===== src/rtl/memory_stage.sv =====
// Memory stage: EX/MEM pipeline register plus DEPTH-word data memory with combinational read.
// Optional byte access (store lane, sign-extended load) is enabled by defining MEM_BYTE_EN.
module memory_stage #(
  parameter int DEPTH = 64
) (
  input  logic        CLK,
  input  logic        Reset,
  input  logic        RegWriteE,
  input  logic        MemtoRegE,
  input  logic        MemWriteE,
  input  logic [31:0] ALUOutE,
  input  logic [31:0] WriteDataE,
  input  logic [4:0]  WriteRegE,
`ifdef MEM_BYTE_EN
  input  logic        ByteE,
`endif
  input  logic        StallM,
  input  logic        FlushM,
  output logic [31:0] RD,
  output logic [31:0] ALUOutM,
  output logic        RegWriteM,
  output logic        MemtoRegM,
  output logic [4:0]  WriteRegM,
  output logic        MemWriteM
);

  localparam int AW = $clog2(DEPTH);

  logic [31:0]   writeData_r;
  logic [31:0]   mem_r [DEPTH];
  logic [AW-1:0] memIndex_s;
  logic [31:0]   storeWord_s;
  logic [31:0]   readWord_s;
  logic          storeEn_s;
`ifdef MEM_BYTE_EN
  logic          byteM_r;
`endif

  assign memIndex_s = ALUOutM[AW+1:2];
  assign storeEn_s  = MemWriteM & ~StallM;
  assign readWord_s = mem_r[memIndex_s];

  // EX/MEM register: flush clears control bits but still loads data, stall holds everything
  always_ff @(posedge CLK or negedge Reset) begin
    if (!Reset) begin
      ALUOutM     <= 32'd0;
      writeData_r <= 32'd0;
      WriteRegM   <= 5'd0;
      RegWriteM   <= 1'b0;
      MemtoRegM   <= 1'b0;
      MemWriteM   <= 1'b0;
`ifdef MEM_BYTE_EN
      byteM_r     <= 1'b0;
`endif
    end else if (FlushM) begin
      ALUOutM     <= ALUOutE;
      writeData_r <= WriteDataE;
      WriteRegM   <= WriteRegE;
      RegWriteM   <= 1'b0;
      MemtoRegM   <= 1'b0;
      MemWriteM   <= 1'b0;
`ifdef MEM_BYTE_EN
      byteM_r     <= 1'b0;
`endif
    end else if (!StallM) begin
      ALUOutM     <= ALUOutE;
      writeData_r <= WriteDataE;
      WriteRegM   <= WriteRegE;
      RegWriteM   <= RegWriteE;
      MemtoRegM   <= MemtoRegE;
      MemWriteM   <= MemWriteE;
`ifdef MEM_BYTE_EN
      byteM_r     <= ByteE;
`endif
    end
  end

  // Store data: whole word, or one byte lane merged into the current word
  always_comb begin
    storeWord_s = writeData_r;
`ifdef MEM_BYTE_EN
    if (byteM_r) begin
      storeWord_s = readWord_s;
      storeWord_s[{ALUOutM[1:0], 3'b000} +: 8] = writeData_r[7:0];
    end else begin
      storeWord_s = writeData_r;
    end
`endif
  end

  // Data memory: asynchronous clear; a stalled store waits and writes on the first unstalled edge
  always_ff @(posedge CLK or negedge Reset) begin
    if (!Reset) begin
      for (int i = 0; i < DEPTH; i++) begin
        mem_r[i] <= 32'd0;
      end
    end else if (storeEn_s) begin
      mem_r[memIndex_s] <= storeWord_s;
    end
  end

  // Combinational read of the addressed word, independent of MemtoRegM
  always_comb begin
    RD = readWord_s;
`ifdef MEM_BYTE_EN
    if (byteM_r) begin
      RD = {{24{readWord_s[{ALUOutM[1:0], 3'b111}]}}, readWord_s[{ALUOutM[1:0], 3'b000} +: 8]};
    end else begin
      RD = readWord_s;
    end
`endif
  end

endmodule


===== config.mk =====
export PLATFORM = asap7
export DESIGN_NAME = memory_stage
export DESIGN_NICKNAME = d
export VERILOG_FILES = /design/src/rtl/memory_stage.sv
export SDC_FILE = /design/constraint.sdc
export NUM_CORES = 2
export LEC_CHECK = 0
export BUFFER_PORTS_ARGS = -buffer_cell BUFx2_ASAP7_75t_R
export CORE_MARGIN = 1
export CORE_UTILIZATION = 63
export CORNER = TC
export DETAILED_ROUTE_END_ITERATION = 10
export PLACE_DENSITY = 0.86
export SYNTH_ARGS = -nofsm -noshare
export SYNTH_HDL_FRONTEND = slang
export SYNTH_SLANG_ARGS = --single-unit

===== constraint.sdc =====
# times in ps, capacitances in fF
create_clock -name CLK -period 480 [get_ports CLK]
set_input_delay 72 -clock CLK [delete_from_list [all_inputs] [get_ports CLK]]
set_output_delay 72 -clock CLK [all_outputs]
set_load 5 [all_outputs]

===== asap7_excerpts/config.mk =====
# From asap7/config.mk (excerpt)
# The design's config.mk overrides what is set with ?=.
export DONT_USE_CELLS          = *x1p*_ASAP7* *xp*_ASAP7*
export DONT_USE_CELLS          += SDF* ICG*
export IO_PLACER_H             ?= M4
export IO_PLACER_V             ?= M5
export PLACE_DENSITY ?= 0.60
export MIN_ROUTING_LAYER       ?= M2
export MIN_CLK_ROUTING_LAYER   ?= M4
export MAX_ROUTING_LAYER       ?= M7

===== asap7_excerpts/tech.lef =====
# From asap7/lef/asap7_tech_1x_201209.lef (excerpt)
LAYER M2
  TYPE ROUTING ;
  DIRECTION HORIZONTAL ;
  WIDTH 0.018 ;
  PITCH 0.045 0.036 ;
END M2
LAYER M3
  TYPE ROUTING ;
  DIRECTION VERTICAL ;
  PITCH 0.036 ;
  WIDTH 0.018 ;
END M3
LAYER M4
  TYPE ROUTING ;
  DIRECTION HORIZONTAL ;
  PITCH 0.048 ;
  WIDTH 0.024 ;
END M4
LAYER M5
  TYPE ROUTING ;
  DIRECTION VERTICAL ;
  PITCH 0.048 ;
  WIDTH 0.024 ;
END M5
LAYER M6
  TYPE ROUTING ;
  DIRECTION HORIZONTAL ;
  PITCH 0.064 ;
  WIDTH 0.032 ;
END M6
LAYER M7
  TYPE ROUTING ;
  DIRECTION VERTICAL ;
  PITCH 0.064 ;
  WIDTH 0.032 ;
  TYPE ROUTING ;
  DIRECTION VERTICAL ;
END M7
# From asap7/lef/asap7sc7p5t_28_R_1x_220121a.lef (excerpt)
SITE asap7sc7p5t
  CLASS CORE ;
  SIZE 0.054 BY 0.270 ;
END asap7sc7p5t

===== asap7_excerpts/setRC.tcl =====
# From asap7/setRC.tcl (excerpt)
# kohm/um and fF/um, for estimates until the routed wires are extracted.
set_layer_rc -layer M2 -resistance 4.62311E-02 -capacitance 1.84542E-01
set_layer_rc -layer M3 -resistance 3.63251E-02 -capacitance 1.53955E-01
set_layer_rc -layer M4 -resistance 2.03083E-02 -capacitance 1.89434E-01
set_layer_rc -layer M5 -resistance 1.93005E-02 -capacitance 1.71593E-01
set_layer_rc -layer M6 -resistance 1.18619E-02 -capacitance 1.76146E-01
set_layer_rc -layer M7 -resistance 1.25311E-02 -capacitance 1.47030E-01
set_wire_rc -signal -resistance 3.23151E-02 -capacitance 1.73323E-01
set_wire_rc -clock -resistance 5.13971E-02 -capacitance 1.44549E-01

===== asap7_excerpts/cells.lib =====
/* Parts of the Liberty data used for synthesis and timing (excerpt, values as in the source). It
   holds, for a selection of cell families, the type with the most total area after synthesis. Some
   cells of the worst setup path after layout are included. Some of that path's arcs have their
   delay table, with only the index points near the path's slews and loads. Where several tables fit
   an arc's edges, the slowest sets its delay; tables that set no delay on this path are left out.
   The other tables are samples, cut to their first index points. All files have the units and
   conditions of the first. Other cells, attributes and tables are omitted. */
/* asap7/lib/NLDM/asap7sc7p5t_AO_RVT_TT_nldm_211120.lib.gz */
library (asap7sc7p5t_AO_RVT_TT_nldm_211120) {
  delay_model : table_lookup;
  capacitive_load_unit (1,ff);
  leakage_power_unit : "1pW";
  time_unit : "1ps";
  voltage_unit : "1V";
  input_threshold_pct_fall : 50;
  input_threshold_pct_rise : 50;
  nom_temperature : 25;
  nom_voltage : 0.7;
  output_threshold_pct_fall : 50;
  output_threshold_pct_rise : 50;
  slew_lower_threshold_pct_fall : 10;
  slew_lower_threshold_pct_rise : 10;
  slew_upper_threshold_pct_fall : 90;
  slew_upper_threshold_pct_rise : 90;
  operating_conditions (PVT_0P7V_25C) {
    process : 1;
    temperature : 25;
    voltage : 0.7;
  }
  lu_table_template (delay_template_7x7_x1) {
    variable_1 : input_net_transition;
    variable_2 : total_output_net_capacitance;
  }
  cell (AO222x2_ASAP7_75t_R) {
    area : 0.17496;
    pin (Y) {
      direction : output;
      function : "(A1 * A2) + (B1 * B2) + (C1 * C2)";
      timing () {
        related_pin : "A2";
        timing_sense : positive_unate;
        timing_type : combinational;
        when : "(A1 * B1 * !B2 * C1 * !C2)";
        cell_fall (delay_template_7x7_x1) {
          index_1 ("10, 20, 40, 80");
          index_2 ("1.44, 2.88");
          values ( \
            "44.8763, 49.3274", \
            "47.1198, 51.5539", \
            "51.2084, 55.6502", \
            "58.4308, 62.9845" \
          );
        }
      }
    }
    pin (A1) {
      direction : input;
      capacitance : 0.547959;
      rise_capacitance : 0.540763;
      fall_capacitance : 0.547959;
    }
    pin (A2) {
      direction : input;
      capacitance : 0.514666;
      rise_capacitance : 0.51466;
      fall_capacitance : 0.514666;
    }
    pin (B1) {
      direction : input;
      capacitance : 0.544398;
      rise_capacitance : 0.537763;
      fall_capacitance : 0.544398;
    }
    pin (B2) {
      direction : input;
      capacitance : 0.499046;
      rise_capacitance : 0.499046;
      fall_capacitance : 0.497786;
    }
    pin (C1) {
      direction : input;
      capacitance : 0.589144;
      rise_capacitance : 0.589144;
      fall_capacitance : 0.588244;
    }
    pin (C2) {
      direction : input;
      capacitance : 0.545787;
      rise_capacitance : 0.545787;
      fall_capacitance : 0.538596;
    }
  }
  cell (AOI21x1_ASAP7_75t_R) {
    area : 0.11664;
    leakage_power () {
      value : 126.959;
    }
    pin (Y) {
      direction : output;
      function : "(!A1 * !B) + (!A2 * !B)";
    }
    pin (A1) {
      direction : input;
      capacitance : 1.11252;
      rise_capacitance : 1.09883;
      fall_capacitance : 1.11252;
    }
    pin (A2) {
      direction : input;
      capacitance : 0.963289;
      rise_capacitance : 0.963289;
      fall_capacitance : 0.962465;
    }
    pin (B) {
      direction : input;
      capacitance : 1.13437;
      rise_capacitance : 1.13437;
      fall_capacitance : 1.1324;
    }
  }
}
/* asap7/lib/NLDM/asap7sc7p5t_INVBUF_RVT_TT_nldm_220122.lib.gz */
library (asap7sc7p5t_INVBUF_RVT_TT_nldm_211120) {
  lu_table_template (delay_template_7x7_x1) {
    variable_1 : input_net_transition;
    variable_2 : total_output_net_capacitance;
  }
  cell (BUFx12f_ASAP7_75t_R) {
    area : 0.26244;
    pin (Y) {
      direction : output;
      function : "A";
      timing () {
        related_pin : "A";
        timing_sense : positive_unate;
        timing_type : combinational;
        cell_fall (delay_template_7x7_x1) {
          index_1 ("10, 20, 40, 80");
          index_2 ("23.04, 46.08");
          values ( \
            "24.4453, 31.4325", \
            "27.9103, 34.9016", \
            "34.0631, 41.1239", \
            "42.6129, 49.87" \
          );
        }
      }
    }
    pin (A) {
      direction : input;
      capacitance : 2.34288;
      rise_capacitance : 2.34288;
      fall_capacitance : 2.34141;
    }
  }
  cell (BUFx2_ASAP7_75t_R) {
    area : 0.0729;
    leakage_power () {
      value : 136.426;
    }
    pin (Y) {
      direction : output;
      function : "A";
    }
    pin (A) {
      direction : input;
      capacitance : 0.534279;
      rise_capacitance : 0.534279;
      fall_capacitance : 0.53423;
    }
  }
}
/* asap7/lib/NLDM/asap7sc7p5t_OA_RVT_TT_nldm_211120.lib.gz */
library (asap7sc7p5t_OA_RVT_TT_nldm_211120) {
  lu_table_template (delay_template_7x7_x1) {
    variable_1 : input_net_transition;
    variable_2 : total_output_net_capacitance;
  }
  cell (OAI22x1_ASAP7_75t_R) {
    area : 0.1458;
    leakage_power () {
      value : 175.944;
    }
    pin (Y) {
      direction : output;
      function : "(!A1 * !A2) + (!B1 * !B2)";
      timing () {
        related_pin : "A2";
        timing_sense : negative_unate;
        timing_type : combinational;
        when : "(!A1 * B1 * !B2)";
        cell_fall (delay_template_7x7_x1) {
          index_1 ("5, 10, 20, 40");
          index_2 ("0.72, 1.44");
          values ( \
            "8.91801, 11.0538", \
            "10.4429, 12.577", \
            "13.2651, 15.7664", \
            "17.0781, 20.4084" \
          );
        }
      }
    }
    pin (A1) {
      direction : input;
      capacitance : 1.07027;
      rise_capacitance : 1.05422;
      fall_capacitance : 1.07027;
    }
    pin (A2) {
      direction : input;
      capacitance : 1.2082;
      rise_capacitance : 1.2082;
      fall_capacitance : 1.20629;
    }
    pin (B1) {
      direction : input;
      capacitance : 0.978748;
      rise_capacitance : 0.977069;
      fall_capacitance : 0.978748;
    }
    pin (B2) {
      direction : input;
      capacitance : 1.12179;
      rise_capacitance : 1.12179;
      fall_capacitance : 1.1063;
    }
  }
}
/* asap7/lib/NLDM/asap7sc7p5t_SEQ_RVT_TT_nldm_220123.lib */
library (asap7sc7p5t_SEQ_RVT_TT_nldm_220123) {
  lu_table_template (delay_template_7x7) {
    variable_1 : input_net_transition;
    variable_2 : total_output_net_capacitance;
  }
  power_lut_template (passive_power_template_7x1) {
    variable_1 : input_transition_time;
  }
  cell (DFFASRHQNx1_ASAP7_75t_R) {
    area : 0.37908;
    leakage_power () {
      value : 288.555;
    }
    pin (QN) {
      direction : output;
      function : "IQN";
      timing () {
        related_pin : "CLK";
        timing_sense : non_unate;
        timing_type : rising_edge;
        cell_fall (delay_template_7x7) {
          index_1 ("10, 20, 40");
          index_2 ("1.44, 2.88");
          values ( \
            "59.8579, 68.9454", \
            "63.2169, 72.3062", \
            "68.8819, 77.9739" \
          );
        }
      }
    }
    pin (CLK) {
      direction : input;
      capacitance : 0.462899;
      rise_capacitance : 0.462899;
      fall_capacitance : 0.461096;
      internal_power () {
        when : "(!D * !RESETN * !SETN * !QN)";
        rise_power (passive_power_template_7x1) {
          index_1 ("5, 10");
          values ( \
            "0.267014, 0.264108" \
          );
        }
      }
    }
    pin (D) {
      direction : input;
      capacitance : 0.561679;
      rise_capacitance : 0.561679;
      fall_capacitance : 0.558755;
    }
    pin (RESETN) {
      direction : input;
      capacitance : 0.73979;
      rise_capacitance : 0.73979;
      fall_capacitance : 0.737324;
    }
    pin (SETN) {
      direction : input;
      capacitance : 1.07945;
      rise_capacitance : 1.07724;
      fall_capacitance : 1.07945;
    }
    ff (IQN,IQNN) {
      clear : "!SETN";
      clocked_on : "CLK";
      next_state : "!D";
      preset : "!RESETN";
    }
  }
}
/* asap7/lib/NLDM/asap7sc7p5t_SIMPLE_RVT_TT_nldm_211120.lib.gz */
library (asap7sc7p5t_SIMPLE_RVT_TT_nldm_211120) {
  lu_table_template (delay_template_7x7_x1) {
    variable_1 : input_net_transition;
    variable_2 : total_output_net_capacitance;
  }
  cell (AND2x2_ASAP7_75t_R) {
    area : 0.08748;
    leakage_power () {
      value : 149.786;
    }
    pin (Y) {
      direction : output;
      function : "(A * B)";
    }
    pin (A) {
      direction : input;
      capacitance : 0.483326;
      rise_capacitance : 0.483326;
      fall_capacitance : 0.470103;
    }
    pin (B) {
      direction : input;
      capacitance : 0.526322;
      rise_capacitance : 0.526025;
      fall_capacitance : 0.526322;
    }
  }
  cell (NAND3x2_ASAP7_75t_R) {
    area : 0.2916;
    pin (Y) {
      direction : output;
      function : "(!A) + (!B) + (!C)";
      timing () {
        related_pin : "B";
        timing_sense : negative_unate;
        timing_type : combinational;
        cell_rise (delay_template_7x7_x1) {
          index_1 ("10, 20, 40");
          index_2 ("5.76, 11.52");
          values ( \
            "23.2594, 34.9479", \
            "26.8154, 38.4774", \
            "34.2778, 45.954" \
          );
        }
      }
    }
    pin (A) {
      direction : input;
      capacitance : 2.64384;
      rise_capacitance : 2.63564;
      fall_capacitance : 2.64384;
    }
    pin (B) {
      direction : input;
      capacitance : 2.58437;
      rise_capacitance : 2.58437;
      fall_capacitance : 2.48256;
    }
    pin (C) {
      direction : input;
      capacitance : 2.38467;
      rise_capacitance : 2.38467;
      fall_capacitance : 2.26772;
    }
  }
  cell (OR4x1_ASAP7_75t_R) {
    area : 0.10206;
    pin (Y) {
      direction : output;
      function : "(A) + (B) + (C) + (D)";
      timing () {
        related_pin : "D";
        timing_sense : positive_unate;
        timing_type : combinational;
        cell_fall (delay_template_7x7_x1) {
          index_1 ("10, 20");
          index_2 ("5.76, 11.52");
          values ( \
            "59.393, 79.099", \
            "61.2706, 80.98" \
          );
        }
      }
    }
    pin (A) {
      direction : input;
      capacitance : 0.596175;
      rise_capacitance : 0.596175;
      fall_capacitance : 0.592498;
    }
    pin (B) {
      direction : input;
      capacitance : 0.551855;
      rise_capacitance : 0.541074;
      fall_capacitance : 0.551855;
    }
    pin (C) {
      direction : input;
      capacitance : 0.547777;
      rise_capacitance : 0.537029;
      fall_capacitance : 0.547777;
    }
    pin (D) {
      direction : input;
      capacitance : 0.567232;
      rise_capacitance : 0.554792;
      fall_capacitance : 0.567232;
    }
  }
}

# [Word level (Yosys, flattened, before mapping)]
# Cells that the tools add are included.
# W data, S select, Z words.
[totals] reg_bits=2120 inputBits=76 output_inout_bits=72 elab_cells=95
[classes] n_lt_le_gt_ge=2 eq_ne=1 mux=18 n_bitwise=3 n_reduce_logical=1
[ops] operator="$bwmux W2048" n=1
[ops] operator="$mux W32" n=7
[ops] operator="$bmux W32 S6" n=1
[ops] operator="$demux W32 S6" n=1
[ops] operator="$mux W5" n=2
[ops] operator="$ge A7 B7 Y1 const B" n=1
[ops] operator="$lt A7 B1 Y1 const B" n=1
[ops] operator="$not A6 Y7" n=1
[ops] operator="$mux W1" n=6
[ops] operator="$ne A2 B1 Y1 const B" n=1
[ops] operator="$and A1 B1 Y1" n=1
[ops] operator="$logic_and A1 B1 Y1" n=1
[ops] operator="$not A1 Y1" n=1

# [Longest topological paths before layout]
[depth] word_depth=6 depth_mapped=11 depth_no_buf=6

# [Worst setup path after synthesis]
# OpenSTA, ideal clock, no wires.
[synth_path] kind="reg-to-output" from="register ALUOutM[4]" to="output port RD[11]" arrival_ps=335.7 required_ps=408.0 path_slack_ps=72.3 path_stages_with_launch=10 path_buffers=4 path_cell_list="DFFASRHQNx1 -> BUFx6f -> BUFx12f -> NAND3x2 -> BUFx3 -> BUFx2 -> OAI22x1 -> OR3x1 -> AO222x2 -> OR4x1"
[synth_between] elab_chain_len=4
[synth_rtl] element="start: declaration" line_no="20" text="output logic [31:0] ALUOutM,"
[synth_rtl] element="start signal: assignment" line_no="56" text="ALUOutM <= ALUOutE;"
[synth_rtl] element="start signal: assignment" line_no="66" text="ALUOutM <= ALUOutE;"
[synth_rtl] element="$not A6 Y7 (not written as such)" line_no="41" text="assign readWord_s = mem_r[memIndex_s];"
[synth_rtl] element="$bmux W32 S6" line_no="41"
[synth_rtl] element="$mux W32 (not written as such) (2 in a row)" line_no="41"
[synth_rtl] element="end: declaration" line_no="19" text="output logic [31:0] RD,"
# No other way between the ends. The select of a mux whose other input is x is not followed.

# [Worst setup path in the final report]
[layout_path] from="register ALUOutM[4]" to="output port RD[16]"
# The elaborated chain is that of the path after synthesis.

# [The excerpt's cells in the synthesized netlist]
[synth_cells_by_type] lib_cell="DFFASRHQNx1" n=2120 area_um2=803.650
[synth_cells_by_type] lib_cell="AOI21x1" n=1724 area_um2=201.087
[synth_cells_by_type] lib_cell="AND2x2" n=1916 area_um2=167.612
[synth_cells_by_type] lib_cell="BUFx2" n=890 area_um2=64.881
[synth_cells_by_type] lib_cell="OAI22x1" n=418 area_um2=60.944
[synth_cells_by_type] lib_cell="OR4x1" n=122 area_um2=12.451
[synth_cells_by_type] lib_cell="AO222x2" n=38 area_um2=6.648
[synth_cells_by_type] lib_cell="BUFx12f" n=2 area_um2=0.525
[synth_cells_by_type] lib_cell="NAND3x2" n=1 area_um2=0.292
[synth_cells_by_type] lib_cell="types not in the excerpt (36)" n=3003 area_um2=279.703
[synth_cells_by_type] lib_cell="total" n=10234 area_um2=1597.793

# [Worst setup path after layout, arc by arc]
# Extracted parasitics: loads include the wires, and delays are computed at the effective capacitance, not at the whole load.
[layout_path_start] kind="reg-to-output" launch_clk_at_ps=113.0
[layout_path_arcs] lib_cell="DFFASRHQNx1" pins="CLK -> QN" edges="rise -> fall" input_wire_delay_ps=0.0 in_slew_ps=16.6 output_load_fF=2.45 cell_delay_ps=68.3 out_arrival_ps=181.4
[layout_path_arcs] lib_cell="BUFx6f" pins="A -> Y" edges="fall -> fall" input_wire_delay_ps=0.3 in_slew_ps=35.8 output_load_fF=10.94 cell_delay_ps=30.3 out_arrival_ps=212.0
[layout_path_arcs] lib_cell="BUFx12f" pins="A -> Y" edges="fall -> fall" input_wire_delay_ps=2.4 in_slew_ps=21.1 output_load_fF=27.10 cell_delay_ps=24.6 out_arrival_ps=239.0
[layout_path_arcs] lib_cell="NAND3x2" pins="B -> Y" edges="fall -> rise" input_wire_delay_ps=9.2 in_slew_ps=37.6 output_load_fF=8.94 cell_delay_ps=38.9 out_arrival_ps=287.1
[layout_path_arcs] lib_cell="BUFx6f" pins="A -> Y" edges="rise -> rise" input_wire_delay_ps=2.4 in_slew_ps=55.8 output_load_fF=25.18 cell_delay_ps=40.4 out_arrival_ps=329.9
[layout_path_arcs] lib_cell="BUFx3" pins="A -> Y" edges="rise -> rise" input_wire_delay_ps=4.4 in_slew_ps=48.0 output_load_fF=3.54 cell_delay_ps=30.4 out_arrival_ps=364.7
[layout_path_arcs] lib_cell="OAI22x1" pins="A2 -> Y" edges="rise -> fall" input_wire_delay_ps=0.2 in_slew_ps=15.9 output_load_fF=0.82 cell_delay_ps=12.4 out_arrival_ps=377.3
[layout_path_arcs] lib_cell="OR3x1" pins="C -> Y" edges="fall -> fall" input_wire_delay_ps=0.1 in_slew_ps=19.0 output_load_fF=3.93 cell_delay_ps=43.7 out_arrival_ps=421.1
[layout_path_arcs] lib_cell="AO222x2" pins="A2 -> Y" edges="fall -> fall" input_wire_delay_ps=1.2 in_slew_ps=35.1 output_load_fF=0.90 cell_delay_ps=48.5 out_arrival_ps=470.8
[layout_path_arcs] lib_cell="OR4x1" pins="D -> Y" edges="fall -> fall" input_wire_delay_ps=0.1 in_slew_ps=13.5 output_load_fF=6.09 cell_delay_ps=60.3 out_arrival_ps=531.2
[layout_path_arcs] lib_cell="BUFx3" pins="A -> Y" edges="fall -> fall" input_wire_delay_ps=2.3 in_slew_ps=52.8 output_load_fF=5.96 cell_delay_ps=37.0 out_arrival_ps=570.6
[layout_path_end] arrival_ps=571.6 required_ps=408.0 path_slack_ps=-163.6

==> flow_metrics.env <==
export IMPL_syn_cell_area_sq_um=1600
export IMPL_use_m4=0.122
export IMPL_p_clk_frac=0.386
export IMPL_internal_power_w=0.00838
export IMPL_path_class="flop to output pin"
export IMPL_fin_skew_ps=17.6
export IMPL_dp_hpwl_mm=34.6
export IMPL_detail_route_iter0_violations=4098
export IMPL_layout_min_cycle_time_ps=644
export IMPL_first_pass_iters=6
export IMPL_yosysSeqAreaShare=0.503
export IMPL_viasPerCell=9.15
export IMPL_die_height_um=52.4
export IMPL_initial_utilization=0.632
export IMPL_use_m3=0.432
export IMPL_ios=148
export IMPL_wire_per_inst_um=3.85
export IMPL_grt_pass1_wl_mm=71.7
export IMPL_yosys_top_cells_area="DFFASRHQNx1 (50%), AOI21x1 (13%), AND2x2 (10%), BUFx2 (4.1%), OAI22x1 (3.8%)"
export IMPL_h_tree_depth=3
export IMPL_outcome="finished with violations"
export IMPL_diodes=0
export IMPL_clock_fmax_mhz=1550
export IMPL_hold_ws_ps=17.8
export IMPL_vias=122000
export IMPL_synth_area_leader_cell="DFFASRHQNx1"
export IMPL_yosysWarnings=1
export IMPL_leakage_nw=1630
export IMPL_first_global_vias=105000
export IMPL_clockBufferDepth=3
export IMPL_synth_cell_type_count=45
export IMPL_maxCapViolCount=0
export IMPL_cellPowerDensity_nw_per_um2=6540
export IMPL_grt_start_max_net_pins=145
export IMPL_ys_flop_type="DFFASRHQNx1"
export IMPL_area_delta_synth_final_pct=14.6
export IMPL_worst_slew_pin_slew_ps=342
export IMPL_p_seq_frac=0.421
export IMPL_switchingPower_w=0.00358
export IMPL_drive_gt1_frac=0.345
export IMPL_synth_top_area_frac=0.503
export IMPL_grt_usage=0.220
export IMPL_arrival_ps=572
export IMPL_slew_headroom=-0.0686
export IMPL_endpoint_kind="output pin"
export IMPL_peakVddDrop_v=0.00513
export IMPL_die_area_sq_um=2740
export IMPL_startpoint_type="flop"
export IMPL_place_congestion=0.677
export IMPL_finalSetupViolations=34
export IMPL_ys_ff_latch=2120
export IMPL_grt_setup_unrepaired="true"
export IMPL_use_m2=0.448
export IMPL_drc=0
export IMPL_clk_pin_slew_worst_paths_ps=18
export IMPL_violations="slew limit, setup timing"
export IMPL_p_comb_frac=0.193
export IMPL_nets=12800
export IMPL_grt_overflow=0
export IMPL_setup_tns_ps=-4693
export IMPL_numCtsBuffers=111
export IMPL_synth_area_per_cell_sq_um=0.156
export IMPL_worstSkewPairLatency_ps=116
export IMPL_hp_class="input pin to async pin"
export IMPL_die_w_um=52.4
export IMPL_setup_ws_ps=-164
export IMPL_timing_final_hold_violations=0
export IMPL_port_buffers=147
export IMPL_cts_sinks=2120
export IMPL_post_route_period_util=1.34
export IMPL_core_area_sq_um=2530
export IMPL_row_count=186
export IMPL_grt_busiest_layer="M2"
export IMPL_tritoncts="done"
export IMPL_power_w=0.0120
export IMPL_finalWirelength_mm=51.4
export IMPL_maxSlewViolCount=84
export IMPL_cp_required_ps=408
export IMPL_synthCells=10200
export IMPL_crit_fanout=17
export IMPL_p_sw_frac=0.299
export IMPL_antenna_left=0
export IMPL_root_buffer="BUFx16f"
export IMPL_synth_async_reset_ratio=1.00
==> per-layer routing <==
layer,part of all wire,wire length [um]
M2,0.22,11200
M3,0.47,24300
M4,0.23,12100
M5,0.064,3300
M6,0.011,546
M7,0.0011,58
==> critical path: stages (launching register included) <==
cell         delay (ps)
DFFASRHQNx1          68
BUFx6f               30
BUFx12f              25
NAND3x2              39
BUFx6f               40
BUFx3                30
OAI22x1              12
OR3x1                44
AO222x2              49
OR4x1                60
BUFx3                37
==> power groups by stage <==
stage                     Sequential (W)  Combinational [W]  Clock [W]
after global placement           0.00513            0.00207          0
after global routing             0.00504            0.00234    0.00470
final                            0.00504            0.00231    0.00461
after CTS                        0.00503            0.00221    0.00455
after floorplan                  0.00507            0.00144          0
after detailed placement         0.00514            0.00209          0
==> metrics by stage <==
stage | cells | instance area, sq um | setup slack, ps | utilization
after CTS | 13300 | 1820 | -151 | 0.722
after global placement | 12800 | 1730 | -54.1 | 0.684
after global routing | 13400 | 1830 | -161 | 0.724
after detailed placement | 12800 | 1730 | -56.7 | 0.684
final | 13400 | 1830 | -164 | 0.724
after floorplan | 12400 | 1690 | 72.3 | -
==> layout make-up <==
cell class	instances	area (sq um)
clock buffer	171	57.6
clock inverter	32	4.14
fill	10600	697
inverter	424	18.9
multi-input combinational	6647	698
sequential	2120	804
tap	560	16.3
tie	2120	92.7
timing repair buffer	1290	139
timing repair inverter	1	0.102
==> final timing paths <==
check / start / depth (start not counted) / slack (ps) / endpoint
hold reg to reg: mem_r[915] / 1 / 56 / mem_r[915]
max in group asynchronous: Reset / 5 / 235 / mem_r[166]
min in group CLK: ALUOutE[2] / 4 / 27 / ALUOutM[2]
hold / removal: Reset / 4 / 18 / mem_r[1211]
setup / recovery: ALUOutM[4] / 10 / -164 / RD[16]
setup reg to reg: ALUOutM[2] / 10 / -2 / mem_r[1620]
==> cell usage in the layout, fill, tap and decap left out, types with 153 or more instances in the layout <==
master and instances:
OAI22x1 418, OA21x2 479, TIEHIx1 2120, AOI21x1 1724, OA211x2 278, BUFx2 342, AO21x1 277, OR3x1 153
INVx1 418, BUFx6f 286, AND2x2 1909, NAND2x1 618, DFFASRHQNx1 2120, BUFx3 566
==> flip-flops by register name, indices dropped and copies added (netlist names) <==
signal and count:
mem_r 2048, RegWriteM 1, MemWriteM 1, MemtoRegM 1, storeWord_s 32, ALUOutM 32, WriteRegM 5
==> cell families after synthesis <==
group	share of synthesized area
buf+inv	0.0613
other cells	0.0000274
compound gates	0.263
simple gates	0.173
flops	0.503
==> Yosys cell counts (4+ instances only) <==
cell / number
DFFASRHQNx1: 2120
AND2x2: 1916
AOI21x1: 1724
BUFx2: 890
NAND2x1: 620
OA21x2: 479
INVx1: 418
OAI22x1: 418
AO21x1: 279
OA211x2: 278
OR3x1: 157
BUFx3: 132
AND3x1: 123
OR4x1: 122
NOR2x1: 115
AO221x1: 97
OAI21x1: 55
OA22x2: 52
OR2x2: 43
AO222x2: 38
OA31x2: 26
AO22x1: 24
OA222x2: 20
AO32x1: 11
OA33x2: 11
BUFx4f: 9
BUFx6f: 9
NAND2x2: 9
AO33x2: 8
OR5x1: 8
INVx2: 4
==> timing repair <==
item / CTS / global route
resized for setup: 221 / 41
setup buffers: 63 / 26
pin swaps: 88 / 65
hold buffers: 213 / 0
gates cloned: 14 / 2
endpoints found under the hold margin: 148 / 0
setup endpoints to repair: 32 / 32
No activity file was read; power rests on OpenSTA's default activity.
